==> src/rtl/mem_xfer_pkg.sv <==
// Shared definitions for the SRAM-to-SRAM block copy controller.
// The checksum feature is compiled in only when XFER_CHECKSUM_EN is defined.
package mem_xfer_pkg;

    localparam int XFER_DATA_W = 8;
    localparam int XFER_ADDR_W = 3;

    // Controller states; explicit 2-bit encodings keep the register layout fixed.
    typedef enum logic [1:0] {
        ST_IDLE   = 2'd0,
        ST_PRIME  = 2'd1,
        ST_STREAM = 2'd2,
        ST_DONE   = 2'd3
    } xfer_state_e;

endpackage

==> src/rtl/xfer_addr_ctr.sv <==
// Loadable address pointer that counts upward and wraps naturally at DEPTH.
// Used once as the source read pointer and once as the destination write pointer.
module xfer_addr_ctr
    import mem_xfer_pkg::*;
#(
    parameter int ADDR_W = XFER_ADDR_W
) (
    input  logic              clock,
    input  logic              reset_n,
    input  logic              i_load,
    input  logic [ADDR_W-1:0] i_base,
    input  logic              i_inc,
    output logic [ADDR_W-1:0] o_addr
);

    logic [ADDR_W-1:0] r_addr;

    // Load the base address on a new transfer, otherwise step by one when asked.
    always_ff @(posedge clock or negedge reset_n) begin
        if (!reset_n) begin
            r_addr <= '0;
        end else if (i_load) begin
            r_addr <= i_base;
        end else if (i_inc) begin
            r_addr <= r_addr + ADDR_W'(1);
        end
    end

    assign o_addr = r_addr;

endmodule

==> src/rtl/mem_xfer_ctrl.sv <==
// Block copy controller: streams len words from SRAM A into SRAM B, one word
// per cycle after a single priming read. Host accesses reach A only while idle.
// Optional running checksum of copied words: define XFER_CHECKSUM_EN.
module mem_xfer_ctrl
    import mem_xfer_pkg::*;
#(
    parameter int DATA_W = XFER_DATA_W,
    parameter int ADDR_W = XFER_ADDR_W
) (
    input  logic              clock,
    input  logic              reset_n,
    input  logic              start,
    input  logic [ADDR_W-1:0] src_base,
    input  logic [ADDR_W-1:0] dst_base,
    input  logic [ADDR_W:0]   len,
    input  logic              host_we,
    input  logic [ADDR_W-1:0] host_addr,
    input  logic [DATA_W-1:0] host_din,
    output logic [DATA_W-1:0] host_dout,
    output logic              host_rej,
    output logic              busy,
    output logic              done,
    output logic [DATA_W-1:0] checksum,
    output logic [ADDR_W-1:0] addr_a,
    output logic              we_a,
    output logic [DATA_W-1:0] din_a,
    input  logic [DATA_W-1:0] dout_a,
    output logic [ADDR_W-1:0] addr_b,
    output logic              we_b,
    output logic [DATA_W-1:0] din_b
);

    xfer_state_e       r_state;
    xfer_state_e       w_next;
    logic [ADDR_W:0]   r_remain;
    logic              r_host_rej;
    logic              w_accept;
    logic              w_go;
    logic              w_src_inc;
    logic              w_dst_inc;
    logic [ADDR_W-1:0] w_src_addr;
    logic [ADDR_W-1:0] w_dst_addr;

    assign w_accept = start && (r_state == ST_IDLE);
    assign w_go     = w_accept && (len != '0);

    // The read pointer runs one word ahead of the writer and stops on the last word.
    assign w_src_inc = ((r_state == ST_PRIME)  && (r_remain > (ADDR_W+1)'(1))) ||
                       ((r_state == ST_STREAM) && (r_remain > (ADDR_W+1)'(2)));
    assign w_dst_inc = (r_state == ST_STREAM);

    xfer_addr_ctr #(.ADDR_W(ADDR_W)) u_src_ctr (
        .clock   (clock),
        .reset_n (reset_n),
        .i_load  (w_go),
        .i_base  (src_base),
        .i_inc   (w_src_inc),
        .o_addr  (w_src_addr)
    );

    xfer_addr_ctr #(.ADDR_W(ADDR_W)) u_dst_ctr (
        .clock   (clock),
        .reset_n (reset_n),
        .i_load  (w_go),
        .i_base  (dst_base),
        .i_inc   (w_dst_inc),
        .o_addr  (w_dst_addr)
    );

    // State register.
    always_ff @(posedge clock or negedge reset_n) begin
        if (!reset_n) begin
            r_state <= ST_IDLE;
        end else begin
            r_state <= w_next;
        end
    end

    // Words still to be written, counting the one in flight this cycle.
    always_ff @(posedge clock or negedge reset_n) begin
        if (!reset_n) begin
            r_remain <= '0;
        end else if (w_go) begin
            r_remain <= len;
        end else if (r_state == ST_STREAM) begin
            r_remain <= r_remain - (ADDR_W+1)'(1);
        end
    end

    // Flag host writes that arrive while the copy engine owns memory A.
    always_ff @(posedge clock or negedge reset_n) begin
        if (!reset_n) begin
            r_host_rej <= 1'b0;
        end else begin
            r_host_rej <= host_we && (r_state != ST_IDLE);
        end
    end

    // Next-state logic plus the memory port steering for each state.
    always_comb begin
        w_next = r_state;
        addr_a = w_src_addr;
        we_a   = 1'b0;
        din_a  = '0;
        we_b   = 1'b0;
        din_b  = '0;
        busy   = 1'b0;
        done   = 1'b0;
        case (r_state)
            ST_IDLE: begin
                addr_a = host_addr;
                we_a   = host_we;
                din_a  = host_din;
                if (w_accept) begin
                    w_next = w_go ? ST_PRIME : ST_DONE;
                end
            end
            ST_PRIME: begin
                busy   = 1'b1;
                w_next = ST_STREAM;
            end
            ST_STREAM: begin
                busy  = 1'b1;
                we_b  = 1'b1;
                din_b = dout_a;
                if (r_remain == (ADDR_W+1)'(1)) begin
                    w_next = ST_DONE;
                end
            end
            ST_DONE: begin
                done   = 1'b1;
                w_next = ST_IDLE;
            end
            default: begin
                w_next = ST_IDLE;
            end
        endcase
    end

    assign addr_b    = w_dst_addr;
    assign host_dout = dout_a;
    assign host_rej  = r_host_rej;

`ifdef XFER_CHECKSUM_EN
    logic [DATA_W-1:0] r_checksum;

    // Running sum of every word written to B, restarted by each accepted start.
    always_ff @(posedge clock or negedge reset_n) begin
        if (!reset_n) begin
            r_checksum <= '0;
        end else if (w_accept) begin
            r_checksum <= '0;
        end else if (r_state == ST_STREAM) begin
            r_checksum <= r_checksum + din_b;
        end
    end

    assign checksum = r_checksum;
`else
    assign checksum = '0;
`endif

endmodule

==> config.mk <==
export PLATFORM = asap7
export DESIGN_NAME = mem_xfer_ctrl
export DESIGN_NICKNAME = d
export VERILOG_FILES = /design/src/rtl/mem_xfer_pkg.sv /design/src/rtl/xfer_addr_ctr.sv /design/src/rtl/mem_xfer_ctrl.sv
export SDC_FILE = /design/constraint.sdc
export NUM_CORES = 1
export LEC_CHECK = 0
export BUFFER_PORTS_ARGS = -buffer_cell BUFx4_ASAP7_75t_R
export CORE_MARGIN = 1
export CORE_UTILIZATION = 35
export CORNER = TC
export CTS_BUF_LIST = BUFx16f_ASAP7_75t_R
export DETAILED_ROUTE_END_ITERATION = 16
export PLACE_DENSITY = 0.67
export SLEW_MARGIN = 20
export SYNTH_ARGS = -nofsm -noshare
export SYNTH_HDL_FRONTEND = slang
export SYNTH_SLANG_ARGS = --single-unit
==> constraint.sdc <==
# times in ps, capacitances in fF
create_clock -name clock -period 390 [get_ports clock]
set_input_delay 39 -clock clock [delete_from_list [all_inputs] [get_ports clock]]
set_output_delay 39 -clock clock [all_outputs]
set_load 0.5 [all_outputs]
Word-level counts from Yosys, hierarchy flattened
Cells that the tools add are included.
Word-level totals
  memories kept: 0
  flip-flop bits (word level): 13
  word-level logic and storage cells: 46
  output and inout port bits: 43
  bits in read-only memories: 0
  bits in latches: 0
  RAM bits: 0
  input port bits: 33
Operators by class
  multiplexer cells: 17
  shifts and indexed selects: 0
  equality and inequality tests: 6
  add/subtract/negate cells: 3
  reductions and logical operators: 13
  divide/modulo/power cells: 0
  order comparisons: 2
  bitwise gates (word level): 0
  multiply operators: 0
Operators with widths (number)
  $mux 8: 2
  $mux 3: 5
  $mux 4: 2
  $pmux 2 s4: 1
  $add 3x1->3 const B: 2
  $mux 2: 3
  $reduce_bool 2->1: 3
  $logic_and 1x1->1: 5
  $eq 2x2->1 const B: 2
  $eq 4x1->1 const B: 1
  $gt 4x1->1 const B: 1
  $gt 4x2->1 const B: 1
  $mux 1: 4
  $ne 2x2->1 const B: 2
  $reduce_bool 4->1: 1
  $sub 4x1->4 const B: 1
  $eq 2x1->1 const B: 1
  $logic_not 2->1: 1
  $reduce_and 2->1: 1
  $reduce_or 2->1: 1
  $logic_or 1x1->1: 1

Depth between registers and ports, before layout
Gate-level depths: netlist of run 1.
  depth in word-level cells: 6
  gate-level depth with buffers: 6
  gate-level depth less buffers: 5

Hierarchy
From an unflattened synthesis of run 1, not the netlist that was laid out.
Second synthesis, totals
  cells, all modules: 127
  area total of the unflattened synthesis: 15.994 µm²
By module, submodules not included
  mem_xfer_ctrl: cells an instance 87, seq. area each 2.654 µm², instances 1, area an instance 10.016 µm²
  xfer_addr_ctr: cells an instance 20, seq. area each 1.137 µm², instances 2, area an instance 2.989 µm²

Worst setup path after synthesis of run 1
OpenSTA, ideal clock, no wires.
  path kind: register to register
  start: register r_state[0]
  end: register u_src_ctr.r_addr[2], in the netlist u_src_ctr.o_addr[2]
  arrival: 216.7 ps
  buffers on the path: 0
  clock period less this slack: 236.2 ps
  setup time: 19.4 ps
  cell stages (with the launch flop): 6
  required time: 370.6 ps
  path slack: 153.8 ps
  cell sequence: DFFASRHQNx1 -> XNOR2x1 -> OR3x1 -> AO21x1 -> XOR2x2 -> AO21x1
On the way
  word-level cells in the longest chain between the ends: 4
  elaborated cells between the ends (all ways): 10
  classes of those cells: eq/ne (2); mux (1); reduce/logical (7)
Ends and longest elaborated chain
  from (decl): line mem_xfer_ctrl.sv:33  | xfer_state_e r_state;
  from (signal assigned): line mem_xfer_ctrl.sv:75  | r_state <= w_next;
  $eq 2x1->1 (tied with other cells): line mem_xfer_ctrl.sv:48  | assign w_src_inc = ((r_state == ST_PRIME) && (r_remain > (ADDR_W+1)'(1))) ||
  $logic_and 1x1->1, on equally long branches: line mem_xfer_ctrl.sv:48, mem_xfer_ctrl.sv:44, mem_xfer_ctrl.sv:49
  $logic_or 1x1->1 or $logic_and 1x1->1 (tied branches): line mem_xfer_ctrl.sv:48, mem_xfer_ctrl.sv:45
  $reduce_bool 2->1 (no source line) or $mux 3 (tied branches)
  to (signal assigned): line xfer_addr_ctr.sv:23  | r_addr <= i_base;
  to (signal assigned): line xfer_addr_ctr.sv:25  | r_addr <= r_addr + ADDR_W'(1);
  to (decl): line xfer_addr_ctr.sv:16  | logic [ADDR_W-1:0] r_addr;
Several ways; a longest one is shown, not always the timed one.
A chain may end at the register's enable or synchronous reset.

Final worst setup path of run 1
  start: register r_state[1]
  end: output we_b
On the way
  word-level cells in the longest chain between the ends: 2
Ends and longest elaborated chain
  $eq 2x2->1: line mem_xfer_ctrl.sv:109  | case (r_state)
  $mux 1: line mem_xfer_ctrl.sv:109
  to (decl): line mem_xfer_ctrl.sv:29  | output logic we_b,
No other way between the ends.

==> results of run 1 <==
-- metal layers --
layer	vias up	routed length, um	share of wire
M5	0	17	0.043
M6	0	0	0
M7	-	0	0
M2	692	162	0.41
M1	512	-	-
M3	105	161	0.40
M4	20	55	0.14
-- report_power, final --
part,internal (mW),switching [mW]
Combinational,0.153,0.0960
Clock,0.0536,0.0186
Sequential,0.0711,0.0325
-- stage by stage --
step,instance area (um^2),utilization,power (mW),worst slack (ps)
6_report,23.6,0.559,0.425,80.1
3_3_place_gp,22.6,0.535,0.351,113
4_1_cts,23.6,0.559,0.428,77.2
3_5_place_dp,22.6,0.535,0.354,106
5_1_grt,23.6,0.559,0.441,67.9
2_1_floorplan,16.0,-,0.277,154
-- cell families after synthesis --
family | Yosys count | share of synthesized area
AO/OA/AOI/OAI | 28 | 0.192
AND/OR/NAND/NOR | 43 | 0.275
flip-flops | 13 | 0.325
other | 2 | 0.00577
buffers and inverters | 34 | 0.147
XOR/XNOR | 5 | 0.0549
-- cell type report --
cell class / count / area share
Clock buffer: 3 / 0.0407
Clock inverter: 1 / 0.00185
Inverter: 12 / 0.0240
Multi-Input combinational cell: 76 / 0.334
Sequential cell: 13 / 0.208
Tap cell: 48 / 0.0592
Tie cell: 21 / 0.0388
Timing Repair Buffer: 68 / 0.293
-- state kept, by name (all words and copies together) (netlist names) --
| name | flops |
|---|---|
| u_dst_ctr.o_addr | 3 |
| host_rej | 1 |
| r_remain | 4 |
| r_state | 2 |
| u_src_ctr.o_addr | 3 |
-- path summary, 6_finish.rpt --
check	end	startpoint	slack (ps)	cells after the start
worst min register to register	r_remain[2]	r_remain[2]	65	1
worst max register to register	u_src_ctr.o_addr[1]	r_state[1]	106	5
min in group clock	host_rej	host_we	33	3
worst max-delay path	we_b	r_state[1]	80	4
worst min-delay path	u_src_ctr.o_addr[0]	reset_n	9	1
max in group asynchronous	r_state[0]	reset_n	370	1
-- worst register-to-register path: stages (launching register included) --
cell	delay, ps
DFFASRHQNx1	101
INVx2	44
AO21x1	39
AO21x1	28
XOR2x2	35
AO21x1	19
-- synthesized netlist by cell type, types with 2 or more instances --
master	count	share of area
AND3x1	20	0.12
BUFx2	20	0.096
AO21x1	14	0.081
DFFASRHQNx1	13	0.33
INVx1	10	0.029
AND2x2	6	0.035
NOR2x1	6	0.035
AOI21x1	3	0.023
OA21x2	3	0.020
OR3x1	3	0.017
AND2x4	2	0.019
AO32x1	2	0.015
NAND2x1	2	0.012
OAI22x1	2	0.019
XNOR2x1	2	0.023
XOR2x2	2	0.021
==> impl_metrics.ini, run 1 <==
[run_status]
status = completed

[global_route]
grt-busiest-layer = M2
grt_usage = 0.0686
use_m2 = 0.159
grt_start_max_net_pins = 14
overflow = 0
grt_pass1_vias = 1279
groute.layer.m3.usage = 0.114
grt_pass1_wl_um = 646
grtUsagem4 = 0.0351

[layout]
layout.cells.non_filler = 242
num_antenna_cells = 0
register_area_um2 = 4.93
final_cell_mix = BUFx4, AND3x1, AO21x1
nFillCells = 251
final_layout_size_suffix_gt1_frac = 0.479
final_common_cell = BUFx4
multi_input_area_um2 = 7.90
layout.nets = 228
syn2layout_area_growth_pct = 56.1

[sta]
min_period_ps = 310
finalCritPeriodShare = 0.795
final_hold_viol_count = 0
hold-worst-slack_ps = 9.00
fin_tns_setup_ps = 0
fmaxAchievable_mhz = 3230
drv_slew = 0
maxSlewHeadroom = 0.655
setup_viol = 0
tightest_slew_ps = 110
rsz0062_at_grt = no
fin_skew_ps = 1.01

[detailed_routing]
avgRoutedWirePerCell_um = 1.64
route.vias.total = 1329
wirelength_um = 398
vias_per_cell = 5.49
drtPass1Iterations = 2
ant_nets = 0
drt_first_iter_violations = 10
drc = 0

[run]
drv_cap = 0

[critical_path]
critPathBufInv = 3
start_kind = flip-flop
slowest_stage = DFFASRHQNx1
crit_path_end_kind = output port
criticalPathCategory = reg -> out
cp_max_fo = 13
path_cells = INVx2 -> NAND2x2 -> INVx3 -> BUFx4
critPathArrivalTime_ps = 271
cp.required_ps = 351
critPathMaxStageDelay_ps = 101
crit_family = flip-flops

[place]
port_buffers = 67
dp.cells = 238
gp_congestion = 0.542
dp_hpwl_um = 332

[floorplanning]
fp.coreArea_um2 = 42.3
start_util = 0.358
rows = 24
io_pins = 76
die_h_um = 8.58
dieArea_um2 = 73.6
die_w_um = 8.58

[pwr]
p_leak_nw = 19.7
p_per_area_nw_per_um2 = 18000
ir_worst_vdd_uv = 3690

[synth]
synth.distinct_cells = 31
synth-seq-cells = 13
synthFlopType = DFFASRHQNx1
yosys_warnings = 1
netlist_area_um2 = 15.1
syn_inst = 125
ys_async_sr_fraction = 1.00
avgSynthCellArea_um2 = 0.121
yosysSeqAreaShare = 0.325

[hold_path]
hp-class = in -> async

[cts]
htree_levels = 1
clkLatencyLatePin_ps = 35
cts_buffers = 3
root_buffer = BUFx16f
ctsResizeCount = 0
cts_tree = built
postCtsSetupBuffers = 0
cts_buffer_depth = 2
cts.sinks = 13
hold_buffers = 0
clk_pin_slew_ps = 9
Note: power is estimated with default switching activity, not from simulation.
==> run 2: changes to the inputs <==
--- a/config.mk
+++ b/config.mk
@@ -5,6 +5,7 @@
 export SDC_FILE = /design/constraint.sdc
 export NUM_CORES = 1
 export LEC_CHECK = 0
+export ABC_AREA = 1
 export BUFFER_PORTS_ARGS = -buffer_cell BUFx4_ASAP7_75t_R
 export CORE_MARGIN = 1
 export CORE_UTILIZATION = 35
==> constraint.sdc (replaced) <==
# times in ps, capacitances in fF
create_clock -name clock -period 260 [get_ports clock]
set_input_delay 26 -clock clock [delete_from_list [all_inputs] [get_ports clock]]
set_output_delay 26 -clock clock [all_outputs]
set_load 0.5 [all_outputs]
==> run 2 against run 1 <==
Synthesized cell count is 20% higher; hold slack improved by 0.78 ps; sequential power is 37% higher; synthesized area rose by 17%; first-iteration DRC count rose to 3.1 times the previous value; critical path depth rose by 1; worst setup slack got worse by 71 ps; total power up 65%; wire length fell by 3.0%; final area increased by 12%; flip-flop and latch count is the same; critical path type is now reg -> reg; largest power group unchanged.
==> impl_metrics.ini, run 2 <==
[sta]
maxSlewHeadroom = 0.724
setup_viol = 0
final_hold_viol_count = 0
drv_slew = 0
fmaxAchievable_mhz = 3990
fin_tns_setup_ps = 0
rsz0062_at_grt = no
min_period_ps = 251
finalCritPeriodShare = 0.964
fin_skew_ps = 0.785
tightest_slew_ps = 88.4

[global_route]
grt_start_max_net_pins = 26
grt_usage = 0.0591
groute.layer.m3.usage = 0.104
grt_pass1_vias = 1464
grt-busiest-layer = M2
grtUsagem4 = 0.0288
overflow = 0
grt_pass1_wl_um = 612
use_m2 = 0.121

[layout]
largest_register_ffs = 4
final_cell_mix = BUFx4, AND3x1, INVx1
largest_register = r_remain
final_layout_size_suffix_gt1_frac = 0.429
design_area_um2 = 26.4
num_antenna_cells = 0
final_common_cell = BUFx4
post-route-util = 0.533
layout.nets = 258
syn2layout_area_growth_pct = 49.2

[cts]
htree_levels = 1
cts_buffer_depth = 2
clk_pin_slew_ps = 9
cts_buffers = 3
clkLatencyLatePin_ps = 35
cts.sinks = 13
root_buffer = BUFx16f
cts_tree = built
postCtsSetupBuffers = 0

[place]
port_buffers = 67
gp_congestion = 0.494
dp_hpwl_um = 324
postPlaceCellArea_um2 = 25.4

[critical_path]
critPathArrivalTime_ps = 263
worst-r2r-cell-count = 5
reg2reg_from = r_state[1]
cp_max_fo = 13
r2r-end = u_dst_ctr.o_addr[0]
crit_path_end_kind = flip-flop
criticalPathCategory = reg -> reg
cp.required_ps = 272
start_kind = flip-flop
regToRegSetupSlack_ps = 9

[synth]
synth_top_area_frac = 0.278
synth_area_leaders = DFFASRHQNx1, AND3x1, BUFx2, NOR2x1, AOI21x1
syn_inst = 150
ys_async_sr_fraction = 1.00
yosysSeqAreaShare = 0.278
synth.distinct_cells = 24
synth-seq-cells = 13
synthTopCellsByCount = AND3x1, BUFx2, INVx1
synth_top_area_cell = DFFASRHQNx1
yosysMostFrequentCell = AND3x1
netlist_area_um2 = 17.7
avgSynthCellArea_um2 = 0.118
yosys_warnings = 1
synthFlopType = DFFASRHQNx1

[detailed_routing]
route.vias.total = 1457
drc = 0
ant_nets = 0
drt_first_iter_violations = 31
wirelength_um = 386
vias_per_cell = 5.28
drtPass1Iterations = 3
avgRoutedWirePerCell_um = 1.40

[pwr]
power_frac_comb = 0.645
pwr-share-clk = 0.153
p_int_uw = 421
finalPower_uw = 701
p_seq_frac = 0.202
p_switching_uw = 281
p_per_area_nw_per_um2 = 26500
swShare = 0.400
p_leak_nw = 21.6
ir_worst_vdd_uv = 6220

[floorplanning]
dieArea_um2 = 83.1
die_w_um = 9.12
die_h_um = 9.12
rows = 26
fp.coreArea_um2 = 49.7
start_util = 0.357
io_pins = 76

[run]
drv_cap = 0

[run_status]
status = completed

[hold_path]
hp-class = in -> async
==> run 2: changes by cell type after synthesis, moves of 6 or more <==
cell / before / now
AOI21x1: 3 / 9
NAND2x1: 2 / 9
OAI21x1: 1 / 8
NOR2x1: 6 / 15
AO21x1: 14 / 4
INVx1: 10 / 18
==> run 2: routing by layer <==
layer  vias up  wire, um
M2         737       131
M7           -         0
M4          40        56
M1         584         -
M3          96       164
M6           0         0
M5           0        34
==> run 2: cell families after synthesis <==
group / count (synthesis) / share of synthesized area
other: 2 / 0.00493
AOI/OAI and AO/OA: 23 / 0.150
buffers and inverters: 43 / 0.171
xor gates and xnor gates: 4 / 0.0362
DFF: 13 / 0.278
and+or+nand+nor: 65 / 0.360
==> run 2: per-stage QoR <==
| step | instances | hold WS, ps | setup slack (ps) |
|---|---|---|---|
| 4_1_cts | 276 | 10.9 | 8.84 |
| 6_report | 276 | 9.78 | 9.36 |
| 3_3_place_gp | 271 | 32.4 | 14.3 |
| 5_1_grt | 276 | 11.6 | 1.01 |
| 3_5_place_dp | 271 | 32.7 | 9.46 |
| 2_1_floorplan | 169 | 4.84 | 16.6 |
==> run 2: timing repair <==
item                                    in CTS  in global routing
endpoints found under the setup margin       0                  1
hold buffers                                 1                  0
gates resized for setup                      0                  0
endpoints found under the hold margin       13                  0
==> run 2: worst max-delay path, cell delays in order, from the launching register on <==
cell	delay (ps)
DFFASRHQNx1	77
NAND2x2	35
NOR2x2	19
NAND2x2	43
OAI21x1	30
OAI22x1	16
==> run 2: power groups by stage <==
stage                     combinational (mW)  sequential [mW]  clock (mW)
final                                  0.452            0.142       0.107
after global routing                   0.478            0.145       0.110
after CTS                              0.458            0.143       0.108
after detailed placement               0.456            0.143           0
after global placement                 0.456            0.143           0
after floorplan                        0.348            0.131           0
==> run 2: worst max path at each step <==
stage | startpoint | end | slack, ps | cells past startpoint
3_3_place_gp | r_state[1] | u_dst_ctr.o_addr[0] | 14 | 5
5_1_grt | r_state[1] | u_dst_ctr.o_addr[0] | 1 | 5
4_1_cts | r_state[1] | u_dst_ctr.o_addr[0] | 9 | 5
6_report | r_state[1] | u_dst_ctr.o_addr[0] | 9 | 5
3_5_place_dp | r_state[1] | u_dst_ctr.o_addr[0] | 9 | 5
2_1_floorplan | r_state[0] | r_remain[0] | 17 | 7
==> run 2: area by class of cell <==
| type | count | area, um^2 |
|---|---|---|
| clock buffer | 3 | 0.962 |
| sequential | 13 | 4.93 |
| multi-input combinational | 92 | 9.68 |
| tap | 52 | 1.52 |
| clock inverter | 1 | 0.0437 |
| fill | 300 | 23.2 |
| inverter | 20 | 0.904 |
| timing repair buffer | 74 | 7.49 |
| tie | 21 | 0.919 |
==> run 3: changes to the inputs <==
--- a/config.mk
+++ b/config.mk
@@ -7,12 +7,12 @@
 export LEC_CHECK = 0
 export ABC_AREA = 1
 export BUFFER_PORTS_ARGS = -buffer_cell BUFx4_ASAP7_75t_R
-export CORE_MARGIN = 1
+export CORE_MARGIN = 0.75
 export CORE_UTILIZATION = 35
 export CORNER = TC
 export CTS_BUF_LIST = BUFx16f_ASAP7_75t_R
 export DETAILED_ROUTE_END_ITERATION = 16
-export PLACE_DENSITY = 0.67
+export PLACE_DENSITY = 0.65
 export SLEW_MARGIN = 20
 export SYNTH_ARGS = -nofsm -noshare
 export SYNTH_HDL_FRONTEND = slang
==> constraint.sdc (replaced) <==
# times in ps, capacitances in fF
create_clock -name clock -period 270 [get_ports clock]
set_input_delay 27 -clock clock [delete_from_list [all_inputs] [get_ports clock]]
set_output_delay 27 -clock clock [all_outputs]
set_load 0.5 [all_outputs]
==> run 3 against run 2 <==
Worst setup slack gained 8.1 ps; core utilization rose by 0.23 points; global-route usage is 0.31 points higher; hold slack gained 1.1 ps; first-iteration DRC count down 84%; register-to-register slack better by 11 ps; combinational power decreased by 3%; final area grew 0.44%; final cell count is 0.72% higher.
==> impl_metrics.ini, run 3 (same netlist as run 2, synthesis figures left out) <==
[run_status]
status = completed

[cts]
clkLatencyLatePin_ps = 35
cts_tree = built
hold_buffers = 1
htree_levels = 1
postCtsSetupBuffers = 0
cts.sinks = 13
cts_buffers = 3
clk_pin_slew_ps = 9
ctsResizeCount = 0
cts_buffer_depth = 2
root_buffer = BUFx16f

[global_route]
grt_pass1_vias = 1478
overflow = 0
grt_pass1_wl_um = 612
grt_usage = 0.0622
grt_start_max_net_pins = 15

[critical_path]
reg2reg_from = r_state[0]
path_cells = BUFx3 -> AND3x1 -> AO21x1 -> BUFx4
critPathArrivalTime_ps = 226
regToRegSetupSlack_ps = 20
crit_path_end_kind = output port
start_kind = flip-flop
critPathMaxStageDelay_ps = 80
setup.worst_path.start = r_state[0]
r2r-end = u_src_ctr.o_addr[2]
critPathBufInv = 2
criticalPathCategory = reg -> out
cp_max_fo = 10
cp_num_cells = 4
crit_family = flip-flops
worst-r2r-cell-count = 6
slowest_stage = DFFASRHQNx1
critPathCapture = addr_a[1]
cp.required_ps = 243

[layout]
final_cell_mix = BUFx4, AND3x1, INVx1
largest_register_ffs = 4
final_common_cell = BUFx4
final_layout_size_suffix_gt1_frac = 0.434
layout.nets = 260
num_antenna_cells = 0
post-route-util = 0.535
syn2layout_area_growth_pct = 49.8
largest_register = r_remain

[detailed_routing]
drc = 0
route.vias.total = 1461
ant_nets = 0
drt_first_iter_violations = 5
avgRoutedWirePerCell_um = 1.29
drtPass1Iterations = 2
wirelength_um = 359
vias_per_cell = 5.26

[hold_path]
hp-class = in -> async

[sta]
fmaxAchievable_mhz = 3960
min_period_ps = 253
setup_viol = 0
rsz0062_at_grt = no
fin_skew_ps = 0.985
fin_tns_setup_ps = 0
drv_slew = 0
finalCritPeriodShare = 0.935
final_hold_viol_count = 0
maxSlewHeadroom = 0.736
tightest_slew_ps = 84.5

[floorplanning]
io_pins = 76
die_h_um = 8.62
dieArea_um2 = 74.3
start_util = 0.357
rows = 26
die_w_um = 8.62
fp.coreArea_um2 = 49.7

[place]
port_buffers = 67
gp_congestion = 0.512
dp_hpwl_um = 304

[pwr]
p_per_area_nw_per_um2 = 25500
p_leak_nw = 21.7
ir_worst_vdd_uv = 5120

[run]
drv_cap = 0
[run 3: cell types whose count changed in the layout (fill, tap and decap cells not counted)]
cell	before	now
BUFx6f	1	0
BUFx3	5	8
[run 3: cell type report]
type	count	area [um^2]
Fill cell	287	23.1
Multi-Input combinational cell	92	9.68
Timing Repair Buffer	76	7.61
Sequential cell	13	4.93
Tap cell	52	1.52
Clock buffer	3	0.962
Tie cell	21	0.919
Inverter	20	0.904
Clock inverter	1	0.0437
[run 3: worst register-to-register path, stage by stage, from the launching register on]
cell and delay, ps:
DFFASRHQNx1 80, BUFx3 40, XOR2x2 42, OAI21x1 18, NAND2x2 20, NOR2x1 21, NOR2x2 12
[run 3: where the power goes]
part | internal (mW) | switching (mW)
clock | 0.0774 | 0.0262
sequential | 0.103 | 0.0347
combinational | 0.228 | 0.209
total | 0.408 | 0.270
[run 3: routing by layer]
| layer | up-vias | wire, um | track usage |
|---|---|---|---|
| M1 | 588 | - | - |
| M6 | 0 | 0 | 0 |
| M3 | 93 | 157 | 0.110 |
| M7 | - | 0 | 0 |
| M4 | 39 | 37 | 0.0251 |
| M2 | 741 | 141 | 0.139 |
| M5 | 0 | 23 | 0.0321 |
[run 3: worst min-delay path by stage]
stage                 start                   to
floorplan           reset_n             host_rej
global placement    reset_n  u_dst_ctr.o_addr[1]
detailed placement  reset_n  u_dst_ctr.o_addr[1]
CTS                 reset_n  u_dst_ctr.o_addr[1]
global route        reset_n  u_dst_ctr.o_addr[1]
finish              reset_n  u_dst_ctr.o_addr[1]
[run 3: per-stage QoR]
step	instances	cell area (um^2)	power [mW]	setup slack (ps)	hold slack [ps]
detailed placement	273	25.5	0.580	18.9	33.0
global route	278	26.6	0.711	11.1	11.7
floorplan	169	18.6	0.461	26.6	5.84
global placement	273	25.5	0.579	21.1	32.9
finish	278	26.6	0.679	17.5	10.9
CTS	278	26.6	0.684	18.1	11.5
